<file path="config.mk">
export PLATFORM = asap7
export DESIGN_NAME = exe_pipe_sequencer
export DESIGN_NICKNAME = d
export VERILOG_FILES = /design/src/rtl/exe_pipe_sequencer.sv
export SDC_FILE = /design/constraint.sdc
export NUM_CORES = 1
export LEC_CHECK = 0
export BUFFER_PORTS_ARGS = -buffer_cell BUFx2_ASAP7_75t_R
export CAP_MARGIN = 20
export CORE_UTILIZATION = 34
export CORNER = WC
export CTS_BUF_LIST = BUFx4_ASAP7_75t_R BUFx8_ASAP7_75t_R
export DETAILED_ROUTE_END_ITERATION = 8
export PLACE_DENSITY_LB_ADDON = 0.05
export SYNTH_ARGS = -nofsm -noshare
export SYNTH_HDL_FRONTEND = slang
export SYNTH_SLANG_ARGS = --single-unit
</file>
<file path="constraint.sdc">
# times in ps, capacitances in fF
create_clock -name clk_i -period 460 [get_ports clk_i]
set_input_delay 92 -clock clk_i [delete_from_list [all_inputs] [get_ports clk_i]]
set_output_delay 92 -clock clk_i [all_outputs]
set_load 1 [all_outputs]
</file>
<file path="src/rtl/exe_pipe_sequencer.sv">
// Execution-stage pipe sequencer: global stall, pipe-fill window, branch flush pulse,
// load-use bubble insertion and a saturating stalled-cycle counter for debug.
module exe_pipe_sequencer #(
  parameter int FILL_DEPTH = 4,
  parameter int HAZ_CYCLES = 1,
  parameter int CNT_W      = 3
) (
  input  logic        clk_i,
  input  logic        rst_n_i,
  input  logic        rdy_i,
  input  logic        mem_stl_i,
  input  logic        flush_req_i,
  input  logic        hazard_i,
  output logic        gbl_stl_o,
  output logic        wait_to_fill_pipe_o,
  output logic        flush_o,
  output logic        flush_ack_o,
  output logic [1:0]  state_o,
  output logic [15:0] stall_cnt_o
);

  typedef enum logic [1:0] {
    ST_FILL = 2'b00,
    ST_RUN  = 2'b01,
    ST_HAZ  = 2'b10,
    ST_BAD  = 2'b11
  } state_t;

  localparam logic [CNT_W-1:0] FILL_LOAD = CNT_W'(FILL_DEPTH - 1);
  localparam logic [CNT_W-1:0] HAZ_LOAD  = CNT_W'(HAZ_CYCLES - 1);
  localparam logic [CNT_W-1:0] CNT_ONE   = CNT_W'(1);

  state_t           state;
  state_t           state_nxt;
  logic [CNT_W-1:0] cnt;
  logic [CNT_W-1:0] cnt_nxt;
  logic             frozen;
  logic             adv;
  logic             ack;
  logic             flush_q;
  logic [15:0]      stall_cnt;

  function automatic logic [15:0] sat_inc(input logic [15:0] v);
    return (v == 16'hFFFF) ? v : v + 16'd1;
  endfunction

  assign gbl_stl_o = ~rst_n_i | ~rdy_i | (state == ST_HAZ);
  assign frozen    = ~rdy_i | mem_stl_i;
  assign adv       = ~gbl_stl_o & ~mem_stl_i;

  // HAZ always stalls, so a flush there bypasses the adv qualifier to abort the bubble.
  always_comb begin
    ack = 1'b0;
    unique case (state)
      ST_FILL, ST_RUN: ack = adv & flush_req_i;
      ST_HAZ:          ack = rst_n_i & flush_req_i;
      default:         ack = 1'b0;
    endcase
  end

  always_comb begin
    state_nxt = state;
    cnt_nxt   = cnt;
    if (state == ST_BAD) begin
      state_nxt = ST_FILL;
      cnt_nxt   = FILL_LOAD;
    end else if (ack) begin
      state_nxt = ST_FILL;
      cnt_nxt   = FILL_LOAD;
    end else if (!frozen) begin
      unique case (state)
        ST_FILL: begin
          if (cnt == '0) state_nxt = ST_RUN;
          else           cnt_nxt   = cnt - CNT_ONE;
        end
        ST_RUN: begin
          if (hazard_i) begin
            state_nxt = ST_HAZ;
            cnt_nxt   = HAZ_LOAD;
          end
        end
        ST_HAZ: begin
          if (cnt == '0) state_nxt = ST_RUN;
          else           cnt_nxt   = cnt - CNT_ONE;
        end
        default: begin
          state_nxt = ST_FILL;
          cnt_nxt   = FILL_LOAD;
        end
      endcase
    end
  end

  always_ff @(posedge clk_i or negedge rst_n_i) begin
    if (!rst_n_i) begin
      state   <= ST_FILL;
      cnt     <= FILL_LOAD;
      flush_q <= 1'b0;
    end else begin
      state   <= state_nxt;
      cnt     <= cnt_nxt;
      flush_q <= ack;
    end
  end

  always_ff @(posedge clk_i or negedge rst_n_i) begin
    if (!rst_n_i)       stall_cnt <= 16'd0;
    else if (gbl_stl_o) stall_cnt <= sat_inc(stall_cnt);
  end

  assign flush_ack_o         = ack;
  assign flush_o             = flush_q & (state != ST_BAD);
  assign wait_to_fill_pipe_o = (state == ST_FILL);
  assign state_o             = state;
  assign stall_cnt_o         = stall_cnt;

endmodule
</file>
; After elaboration in Yosys (flattened, before gate mapping)
; Cells that the tools add are included.
[word_totals]
register_bits = 22
latch_bits = 0
ram_bits = 0
mem_bits_ro = 0
out_inout_bits = 22
word_cells = 47
memories = 0
[classes]
addsub = 2
n_mul = 0
n_div = 0
magnitude_cmp = 0
eq_ne = 9
n_shift = 0
n_mux = 13
bitwise_logic = 12
n_reduce_logical = 7
[ops]
columns = op, count
row1 = $add A16 B1 Y16 const B, 1
row2 = $eq A16 B16 Y1 const B, 1
row3 = $mux W3, 5
row4 = $mux W2, 5
row5 = $ne A4 B4 Y1 const B, 2
row6 = $pmux W3 S2, 1
row7 = $reduce_and A3 Y1, 2
row8 = $not A1 Y1, 5
row9 = $and A1 B1 Y1, 4
row10 = $eq A2 B2 Y1 const B, 2
row11 = $ne A4 B1 Y1 const B, 1
row12 = $pmux W2 S2, 1
row13 = $reduce_or A2 Y1, 2
row14 = $logic_not A3 Y1, 1
row15 = $ne A3 B1 Y1 const B, 1
row16 = $or A1 B1 Y1, 3
row17 = $sub A3 B1 Y3 const B, 1
row18 = $eq A2 B1 Y1 const B, 1
row19 = $logic_not A2 Y1, 1
row20 = $ne A2 B2 Y1 const B, 1
row21 = $pmux W1 S2, 1
row22 = $reduce_and A2 Y1, 1

; Longest topological paths before layout
; Gate-level depths: netlist of the first run.
[logic_depth]
depth_word = 9
mapped_depth = 7
depth_no_buf = 6

; Worst setup path after synthesis of the first run
; Ideal clock, no wire load.
[synth_timing]
path_kind = register to register
startpoint = register stall_cnt[1] (netlist: stall_cnt_o[1])
endpoint = register stall_cnt[5] (netlist: stall_cnt_o[5])
arrival_ps = 364.9
required_ps = 425.6
setup_slack_ps = 60.7
path_stages_with_launch = 6
n_path_buf = 0
path_cell_list = DFFASRHQNx1 -> OR5x1 -> NOR2x1 -> AO21x1 -> NOR2x1 -> XNOR2x2
[synth_via]
elab_chain_len = 3
elab_cells_between_ends = 4
classes_between = add/sub (1) / eq/ne (1) / bitwise (1) / reduce/logical (1)
[synth_lines]
columns = item, line_no
row1 = start: declaration, 41  ; logic [15:0] stall_cnt;
row2 = start signal: assignment, 108  ; else if (gbl_stl_o) stall_cnt <= sat_inc(stall_cnt);
row3 = "parallel branches: the longest is 3 deep, another holds $add A16 B1 Y16", --
; Several ways; the timed one is not identified.
; A chain may end at the register's enable or synchronous reset.

; Final worst setup path of the first run
[layout_timing]
startpoint = register state[1] (netlist: state_o[1])
endpoint = output port flush_ack_o
[layout_via]
elab_chain_len = 6
elab_cells_between_ends = 9
classes_between = eq/ne (2) / mux (1) / bitwise (4) / reduce/logical (2)
[layout_lines]
columns = item, line_no
row1 = start: declaration, 33  ; state_t state;
row2 = start signal: assignment, 100  ; state <= state_nxt;
row3 = $eq A2 B2 Y1, "47, 54"
row4 = $or A1 B1 Y1, 47  ; assign gbl_stl_o = ~rst_n_i | ~rdy_i | (state == ST_HAZ);
row5 = $not A1 Y1, 49  ; assign adv = ~gbl_stl_o & ~mem_stl_i;
row6 = $and A1 B1 Y1, 49
row7 = $and A1 B1 Y1, 55  ; ST_FILL, ST_RUN: ack = adv & flush_req_i;
row8 = $pmux W1 S2 (*), 54  ; unique case (state)
row9 = end: declaration, 17  ; output logic flush_ack_o,
; Every way passes the cells marked *; elsewhere a longest branch is shown, timed or not.

==> results of run 1 <==
==> sequential cells by signal, indices dropped and copies added, names as in the netlist <==
signal       cells
stall_cnt_o     16
flush_q          1
state_o          2
cnt              3
==> kinds of logic after synthesis <==
logic type | after synthesis
AO/OA/AOI/OAI | 14
XOR/XNOR | 11
buffers and inverters | 27
flip-flops | 22
other | 1
AND/OR/NAND/NOR | 47
==> routing by layer <==
layer  share of wire  GRT usage  wire [um]  vias to the layer above
M5             0.051    0.02402         17                        0
M1                 -          -          -                      496
M7                 0          0          0                        -
M3              0.47    0.09492        155                       60
M2              0.42     0.1128        138                      692
M4             0.057    0.01341         19                       22
M6                 0          0          0                        0
==> layout make-up <==
cell class / count / area [um^2]
fill: 295 / 27.05
multi-input combinational: 72 / 7.786
timing repair buffer: 39 / 2.858
clock buffer: 3 / 0.3062
tap: 52 / 1.516
sequential: 22 / 8.340
inverter: 26 / 1.225
tie: 22 / 0.9623
==> worst paths after layout <==
check                                  end  slack, ps
setup / recovery               flush_ack_o         14
min in group clk_i                  cnt[2]         84
max in group asynchronous           cnt[1]        309
setup reg to reg            stall_cnt_o[5]         38
hold reg to reg            stall_cnt_o[15]         87
hold / removal             stall_cnt_o[10]         67
==> worst max-delay path, delay by kind of cell (launching register included) <==
family | cells | cell delay [ps]
AO/OA/AOI/OAI | 1 | 56
buffers and inverters | 3 | 71
flip-flops | 1 | 100
AND/OR/NAND/NOR | 2 | 54
==> repair_timing <==
item,CTS,global route
setup buffers,3,0
gates resized for setup,1,1
setup endpoints to repair,1,1
==> cells in the final DEF (no fill, tap or decap) <==
master / n
OAI21x1: 2
AO21x1: 2
BUFx4: 3
OR2x2: 1
OR4x1: 6
INVx4: 1
OA21x2: 4
DFFASRHQNx1: 22
AND2x2: 5
AND4x1: 2
OAI22x1: 1
AOI21x1: 1
TIEHIx1: 22
OR3x1: 9
NAND2x1: 3
XNOR2x1: 1
INVx2: 3
BUFx2: 38
OA211x2: 3
AND3x1: 5
NOR3x1: 2
XNOR2x2: 10
OR5x1: 2
AO221x1: 1
NOR2x1: 12
INVx1: 22
BUFx3: 1
==> power by group <==
part           switching [mW]  internal [mW]
sequential             0.0103         0.0584
clock                  0.0124        0.00927
combinational          0.0442         0.0511
==> results by group, run 1 <==
Outcome
  – Outcome: completed

Final layout
  – Share of cells above drive strength 1: 0.3750
  – Final instance area: 22.99 um^2
  – Final Core Density: 0.4595
  – Final net count: around 190
  – Antenna diodes: 0
  – Area growth syn-to-layout: 31.30%
  – Fin cells: about 240

Timing
  – Setup WS post-layout: around 14 ps
  – RSZ-0062 raised after global routing: false
  – Least-Margin Pin Slew: 155.5 ps
  – Period utilization: 0.9697
  – Hold Violations, Final: 0
  – Final Max Slew Viols: 0
  – Worst hold-check slack: approximately 67 ps
  – Fin crit period: between 400 and 500 ps
  – Final setup vio count: 0
  – Max Clock Freq: roughly 2200 MHz
  – Slew headroom: 0.5141
  – Final setup TNS: 0 ps
  – Final Skew: 3.999 ps

Drt
  – Drt first pass iters: 2
  – Post-detailed-route wirelength per cell: between 1 and 1.5 um
  – Total routed wirelength: 331 um
  – Routed vias/inst: roughly 5.4
  – Drc violations: 0
  – 1st-iter DRT viols: 31
  – Vias: approximately 1300
  – ANT nets after route: 0

Worst setup path
  – Most common cell on crit path: INVx2
  – CP Cell Sequence: INVx2 -> AND2x2 -> OA211x2 -> INVx2 -> NOR2x1 -> BUFx2
  – Worst r2r path cells: 5
  – CP Launch Type: flop
  – CP Capture Type: primary output
  – Reg-to-reg critical path startpoint: stall_cnt_o[4]
  – Crit-path slowest cell: DFFASRHQNx1
  – Critical Path Max Stage Delay: between 90 and 100 ps
  – Crit Path Category: flop to primary output
  – CP required: ~370 ps
  – Max FO, Critical Path: 3
  – Worst Setup SP: state_o[1]
  – WP data arrival: about 350 ps

Die
  – I/O Pins: 28
  – Core area: approximately 50 um^2
  – DIE HEIGHT: 9.176 um
  – Initial Util: 0.3499
  – Rows: 26
  – Die area: ~84 um^2
  – Chip Width: 9.176 um

GRT
  – Vias in the first global route: around 1200
  – First-pass GRT wire length: 550 um
  – Remaining Overflow, GRT: 0
  – Largest net degree at the start of global routing: 23
  – Total Routing Usage GR: 0.05020

Flow run
  – Max-cap violation count: 0

Yosys
  – Flops & latches, synth: 22
  – Most numerous cell in the Yosys netlist: INVx1
  – Dominant cell type by area after synthesis: DFFASRHQNx1
  – Synth unique cells: 25
  – Dominant cells by area after synthesis: DFFASRHQNx1 (48%), XNOR2x2 (9.2%), INVx1 (6.0%)
  – Synth async-reset ratio: 1.000
  – Syn. warnings: 1
  – Synth Area per Inst: roughly 0.14 um^2
  – Netlist Area Pre-Place: 17.51 um^2
  – Simple-gate share of the synthesized area: 0.2531
  – Largest family of logic cells by synthesized area: simple AND/OR/NAND/NOR gates
  – Commonest cells post-synth: INVx1 (24), DFFASRHQNx1 (22), NOR2x1 (12)
  – XOR/XNOR share of the synthesized area: 0.1016
  – Syn Inst Count: ~120
  – Compound-Gate Fraction of Synth Area: 0.08993
  – Primary FF master, synth: DFFASRHQNx1
  – Adder-cell share of the synthesized area: 0
  – Area fraction of the dominant cell type after synthesis: 0.4763
  – Register area share after synthesis: 0.4763

Pwr
  – PD cells: slightly above 8000 nW/um^2
  – Leak: ~230 nW
  – Design Power: about 190 uW
  – Peak supply drop: 1245 uV

Clock tree
  – Clock Latency Late Sink: 74 ps
  – Hold buffers post-CTS: 0
  – Clk buf depth: 2
  – Total CTS buffers: 3
  – Clock sinks: 22
  – Clock root cell: BUFx4
  – H-tree depth: 1
  – TritonCTS clock tree: done
  – Clk slew on worst S/H paths: 34 ps

Place
  – Final HPWL DP: around 260 um
  – Post-Place Cell Area: between 20 and 25 um^2
  – Placed insts: between 200 and 250
  – Setup WS pre-CTS: approximately 40 ps
  – Port buffer count: 27
  – Global placement routability congestion: approximately 0.50

Worst hold path
  – Hold Crit Class: primary input to asynchronous set/reset pin
No activity file was read; power rests on OpenSTA's default activity.
==> inputs of run 2 (changes only) <==
--- a/config.mk
+++ b/config.mk
@@ -7,11 +7,13 @@
 export LEC_CHECK = 0
 export BUFFER_PORTS_ARGS = -buffer_cell BUFx2_ASAP7_75t_R
 export CAP_MARGIN = 20
-export CORE_UTILIZATION = 34
+export CORE_UTILIZATION = 25
 export CORNER = WC
 export CTS_BUF_LIST = BUFx4_ASAP7_75t_R BUFx8_ASAP7_75t_R
 export DETAILED_ROUTE_END_ITERATION = 8
+export HOLD_SLACK_MARGIN = 5.0
 export PLACE_DENSITY_LB_ADDON = 0.05
+export REMOVE_ABC_BUFFERS = 1
 export SYNTH_ARGS = -nofsm -noshare
 export SYNTH_HDL_FRONTEND = slang
 export SYNTH_SLANG_ARGS = --single-unit
==> results by group, run 2 (synthesized netlist as in run 1, its figures left out) <==
GRT
  – Remaining Overflow, GRT: 0 (unchanged)
  – Largest net degree at the start of global routing: 21 (-8.7%)
  – First-pass GRT wire length: 607 um (+10%)
  – Total Routing Usage GR: 0.04415 (-0.006050)
  – Vias in the first global route: 1279 (+3.4%)

Worst setup path
  – Reg2reg end: stall_cnt_o[5]
  – Reg-to-reg critical path startpoint: stall_cnt_o[4]
  – CP Launch Type: flop
  – WP data arrival: 353 ps (about the same)
  – Worst r2r path cells: 5 (unchanged)
  – CP Cell Sequence: INVx2 -> AND2x2 -> OA211x2 -> INVx2 -> NOR2x1 -> BUFx2
  – CP Capture Type: primary output
  – Most common cell on crit path: INVx2
  – Top Family by Delay on Critical Path: flip-flops
  – Crit-path slowest cell: DFFASRHQNx1
  – Critical Path Max Stage Delay: 98 ps (-2 ps)
  – Buf+Inv Stages, Crit Path: 3 (unchanged)
  – Crit Path Category: flop to primary output
  – Max FO, Critical Path: 3 (unchanged)
  – CP required: 368 ps (about the same)
  – R2R setup slack: 42 ps (+4 ps)

Drt
  – Drc violations: 0 (unchanged)
  – Vias: 1301 (+2.4%)
  – Drt first pass iters: 2 (unchanged)
  – Post-detailed-route wirelength per cell: 1.486 um (+5.9%)
  – ANT nets after route: 0 (unchanged)
  – Total routed wirelength: 367 um (+11%)
  – Routed vias/inst: 5.267 (-2.1%)
  – 1st-iter DRT viols: 9 (-71%)

Final layout
  – Antenna diodes: 0 (unchanged)
  – Max FFs per register: 16 (unchanged)
  – Area growth syn-to-layout: 33.88%
  – Final Core Density: 0.3481 (-0.1114)
  – Most common cell after layout, fill and taps aside: BUFx2
  – Final net count: 195 (+1.6%)
  – Share of cells above drive strength 1: 0.3850 (+0.01003)
  – Final instance area: 23.44 um^2 (+2.0%)
  – Most frequent cells in the layout: BUFx2 (41), INVx1 (22), DFFASRHQNx1 (22), TIEHIx1 (22), NOR2x1 (12)

Die
  – DIE HEIGHT: 10.37 um (+13%)
  – Core area: 67.36 um^2 (+35%)
  – Initial Util: 0.2600 (-0.08999)
  – Rows: 30 (+15%)
  – I/O Pins: 28 (unchanged)
  – Die area: 107.5 um^2 (+28%)
  – Chip Width: 10.37 um (+13%)

Outcome
  – Outcome: completed

Place
  – Final HPWL DP: 290 um (+11%)
  – Setup WS pre-CTS: 42.92 ps (+2.653 ps)
  – Global placement routability congestion: 0.4877 (-3.3%)
  – Post-Place Cell Area: 22.66 um^2 (+1.0%)
  – Port buffer count: 27 (unchanged)

Clock tree
  – Clock sinks: 22 (unchanged)
  – Clk buf depth: 2 (unchanged)
  – Clk slew on worst S/H paths: 36 ps (+2 ps)
  – H-tree depth: 1 (unchanged)
  – Total CTS buffers: 3 (unchanged)
  – TritonCTS clock tree: done
  – Clock Latency Late Sink: 75 ps (about the same)
  – Clock root cell: BUFx4

Pwr
  – Power share of the combinational group: 0.515 (about the same)
  – Int Pwr: 119.7 uW (+0.85%)
  – Sequential power share: 0.366 (-0.004)
  – Leak: 232.2 nW (+1.8%)
  – Peak supply drop: 1174 uV (-5.7%)
  – PD cells: 8031 nW/um^2 (-0.62%)
  – Switching pwr: 68.38 uW (+2.2%)
  – Clock power share: 0.120 (+0.003)
  – Design Power: 188.3 uW (+1.3%)
  – Sw Share: 0.3632 (+0.003044)

Timing
  – Setup WS post-layout: 15.35 ps (+1.435 ps)
  – Final setup TNS: 0 ps (unchanged)
  – Final setup vio count: 0 (unchanged)
  – Slew headroom: 0.5464 (+0.03231)
  – Final Max Slew Viols: 0 (unchanged)
  – RSZ-0062 raised after global routing: false
  – Final Skew: 4.278 ps (+0.2796 ps)
  – Max Clock Freq: 2249 MHz (+0.32%)
  – Least-Margin Pin Slew: 145.2 ps (-10.34 ps)
  – Fin crit period: 444.6 ps (-1.435 ps)
  – Hold Violations, Final: 0 (unchanged)
  – Period utilization: 0.9666 (-0.003118)

Worst hold path
  – Hold Crit Class: primary input to asynchronous set/reset pin

Flow run
  – Max-cap violation count: 0 (unchanged)
[run 2: cell count changes in the layout (fill, tap and decap cells not counted), sizes merged]
cell | before | now
BUF | 42 | 45
[run 2: area by class of cell]
class                      instances  area, um^2
fill                             366       43.92
sequential                        22       8.340
multi-input combinational         72       7.786
timing repair buffer              42       3.076
tap                               60       1.750
inverter                          26       1.225
tie                               22      0.9623
clock buffer                       3      0.3062
[run 2: worst max path at each step]
stage	from	endpoint	slack, ps	depth (start not counted)
floorplan	state_o[0]	stall_cnt_o[2]	44	5
global placement	stall_cnt_o[4]	stall_cnt_o[5]	42	5
detailed placement	stall_cnt_o[4]	stall_cnt_o[5]	43	5
CTS	state_o[0]	flush_ack_o	11	5
global route	state_o[1]	flush_ack_o	0.9	6
finish	state_o[1]	flush_ack_o	15	6
[run 2: per-stage QoR]
| step | hold WS, ps | instances |
|---|---|---|
| floorplan | 49.16 | 142 |
| global placement | 86.72 | 238 |
| detailed placement | 86.67 | 238 |
| CTS | 27.14 | 246 |
| global route | 25.45 | 247 |
| finish | 28.15 | 247 |
[run 2: power by group through the flow]
stage | Clock (mW) | Sequential, mW | Combinational [mW]
floorplan | 0 | 0.0757 | 0.0544
global placement | 0 | 0.0720 | 0.0908
detailed placement | 0 | 0.0719 | 0.0906
CTS | 0.0237 | 0.0689 | 0.0974
global route | 0.0245 | 0.0699 | 0.103
finish | 0.0225 | 0.0688 | 0.0969
[run 2: per-layer routing]
| metal | global-route usage | vias to the layer above | part of all wire | wire length, um |
|---|---|---|---|---|
| M1 | - | 503 | - | - |
| M2 | 0.09283 | 717 | 0.40 | 145 |
| M3 | 0.08907 | 63 | 0.50 | 182 |
| M4 | 0.01636 | 18 | 0.071 | 26 |
| M5 | 0.01702 | 0 | 0.033 | 12 |
| M6 | 0 | 0 | 0 | 0 |
| M7 | 0 | - | 0 | 0 |
[run 2: timing repair]
action	4_1_cts	5_1_grt
setup buffers	4	1
hold endpoints to repair	2	0
pin swaps	0	1
resized for setup	2	1
hold buffers	1	0
setup endpoints to repair	1	1
==> inputs of run 3 (changes only) <==
--- a/config.mk
+++ b/config.mk
@@ -13,6 +13,7 @@
 export DETAILED_ROUTE_END_ITERATION = 8
 export HOLD_SLACK_MARGIN = 5.0
 export PLACE_DENSITY_LB_ADDON = 0.05
+export RECOVER_POWER = 100
 export REMOVE_ABC_BUFFERS = 1
 export SYNTH_ARGS = -nofsm -noshare
 export SYNTH_HDL_FRONTEND = slang
==> results by group, run 3 (synthesized netlist as in run 1, its figures left out) <==
GRT
  – First-pass GRT wire length: 607 um (unchanged)
  – Largest net degree at the start of global routing: 21 (unchanged)
  – GRT M2 Usage: 0.09283 (unchanged)
  – M4 usage: 0.01636 (unchanged)
  – GR Layer Usage M3: 0.08907 (unchanged)
  – Busiest grt layer: M2
  – Total Routing Usage GR: 0.04415 (unchanged)
  – Vias in the first global route: 1279 (unchanged)
  – Remaining Overflow, GRT: 0 (unchanged)

Place
  – Port buffer count: 27 (unchanged)
  – Setup WS pre-CTS: 42.92 ps (unchanged)
  – Final HPWL DP: 290 um (unchanged)
  – Global placement routability congestion: 0.4877 (unchanged)

Pwr
  – Sequential power share: 0.366 (about the same)
  – Power share of the combinational group: 0.515 (about the same)
  – Int Pwr: 119.7 uW (about the same)
  – PD cells: 8032 nW/um^2 (about the same)
  – Switching pwr: 68.31 uW (-0.10%)
  – Sw Share: 0.3630 (about the same)
  – Leak: 231.9 nW (-0.14%)
  – Peak supply drop: 1170 uV (-0.30%)
  – Clock power share: 0.120 (about the same)

Final layout
  – Most frequent cells in the layout: BUFx2 (41), INVx1 (23), DFFASRHQNx1 (22), TIEHIx1 (22), NOR2x1 (12)
  – Max FFs per register: 16 (unchanged)
  – Fillcell total: 367 (+0.27%)
  – Sequential Area: 8.340 um^2 (unchanged)
  – Final net count: 195 (unchanged)
  – Share of cells above drive strength 1: 0.3797 (-0.005348)
  – Multi-input gate area: 7.786 um^2 (unchanged)
  – Area growth syn-to-layout: 33.80% (about the same)
  – Most common cell after layout, fill and taps aside: BUFx2
  – Antenna diodes: 0 (unchanged)

Drt
  – Vias: 1301 (unchanged)
  – Routed vias/inst: 5.267 (unchanged)
  – Post-detailed-route wirelength per cell: 1.486 um (unchanged)
  – Total routed wirelength: 367 um (unchanged)
  – ANT nets after route: 0 (unchanged)
  – 1st-iter DRT viols: 9 (unchanged)
  – Drc violations: 0 (unchanged)
  – Drt first pass iters: 2 (unchanged)

Timing
  – Least-Margin Pin Slew: 145.2 ps (unchanged)
  – Slew headroom: 0.5464 (unchanged)
  – RSZ-0062 raised after global routing: false
  – Final Max Slew Viols: 0 (unchanged)
  – Period utilization: 0.9666 (unchanged)
  – Final setup vio count: 0 (unchanged)
  – Final setup TNS: 0 ps (unchanged)
  – Setup WS post-layout: 15.35 ps (unchanged)
  – Hold Violations, Final: 0 (unchanged)
  – Final Skew: 4.278 ps (unchanged)
  – Fin crit period: 444.6 ps (unchanged)
  – Max Clock Freq: 2249 MHz (unchanged)

Die
  – Die area: 107.5 um^2 (unchanged)
  – Core area: 67.36 um^2 (unchanged)
  – Initial Util: 0.2600 (unchanged)
  – Rows: 30 (unchanged)
  – Chip Width: 10.37 um (unchanged)
  – DIE HEIGHT: 10.37 um (unchanged)
  – I/O Pins: 28 (unchanged)

Clock tree
  – H-tree depth: 1 (unchanged)
  – Clk slew on worst S/H paths: 36 ps (about the same)
  – Clock sinks: 22 (unchanged)
  – Clock root cell: BUFx4
  – Clock Latency Late Sink: 75 ps (about the same)
  – Clk buf depth: 2 (unchanged)
  – TritonCTS clock tree: done
  – Total CTS buffers: 3 (unchanged)

Flow run
  – Max-cap violation count: 0 (unchanged)

Worst hold path
  – Hold Crit Class: primary input to asynchronous set/reset pin

Worst setup path
  – WP data arrival: 353 ps (about the same)
  – CP required: 368 ps (about the same)
  – Max FO, Critical Path: 3 (unchanged)
  – CP Capture Type: primary output
  – CP Launch Type: flop
  – Crit Path Category: flop to primary output

Outcome
  – Outcome: completed
-- run 3: cell type report --
class                      count  share of cell area
inverter                      26             0.05165
multi-input combinational     72              0.3323
clock buffer                   3             0.01307
tie                           22             0.04107
sequential                    22              0.3559
timing repair buffer          42              0.1313
tap                           60             0.07467
-- run 3: final timing paths --
check	start	to	slack, ps	cells after the start
worst min register to register	stall_cnt_o[15]	stall_cnt_o[15]	85	1
worst max-delay path	state_o[1]	flush_ack_o	15	6
max in group asynchronous	rst_n_i	cnt[1]	285	3
min in group clk_i	stall_cnt_o[15]	stall_cnt_o[15]	85	1
worst max register to register	stall_cnt_o[4]	stall_cnt_o[5]	42	5
worst min-delay path	rst_n_i	state_o[1]	28	2
-- run 3: worst max-delay path, cell delays in order, from the launching register on --
cell and delay, ps:
DFFASRHQNx1 98, INVx2 18, AND2x2 33, OA211x2 54
INVx2 19, NOR2x1 21, BUFx2 34
-- run 3: per-stage QoR --
step | cells | cell area [um^2] | total power [mW] | hold slack, ps | utilization
finish | 247 | 23.43 | 0.1882 | 28.15 | 0.3478
global placement | 238 | 22.66 | 0.1629 | 86.72 | 0.3364
detailed placement | 238 | 22.66 | 0.1625 | 86.67 | 0.3364
floorplan | 142 | 18.28 | 0.1301 | 49.16 | -
CTS | 246 | 23.36 | 0.1900 | 27.14 | 0.3468
global route | 247 | 23.43 | 0.1972 | 25.45 | 0.3478
-- run 3: timing repair --
| action | CTS | global route |
|---|---|---|
| gates resized for setup | 2 | 1 |
| hold buffers | 1 | 0 |
| pin swaps | 0 | 1 |
| endpoints found under the hold margin | 2 | 0 |
| gates cloned | 0 | 0 |
| setup buffers | 4 | 1 |
| setup endpoints to repair | 1 | 1 |
-- run 3: power groups by stage --
stage / registers, mW / clock network [mW] / logic (mW)
2_1_floorplan: 0.0757 / 0 / 0.0544
3_3_place_gp: 0.0720 / 0 / 0.0908
3_5_place_dp: 0.0719 / 0 / 0.0906
4_1_cts: 0.0689 / 0.0237 / 0.0974
5_1_grt: 0.0699 / 0.0245 / 0.103
6_report: 0.0688 / 0.0225 / 0.0969
-- run 3: per-layer routing --
metal,wire length (um),vias to the layer above,part of all wire
M5,12,0,0.033
M4,26,18,0.071
M2,145,717,0.40
M3,182,63,0.50
M1,-,503,-
M7,0,-,0
M6,0,0,0
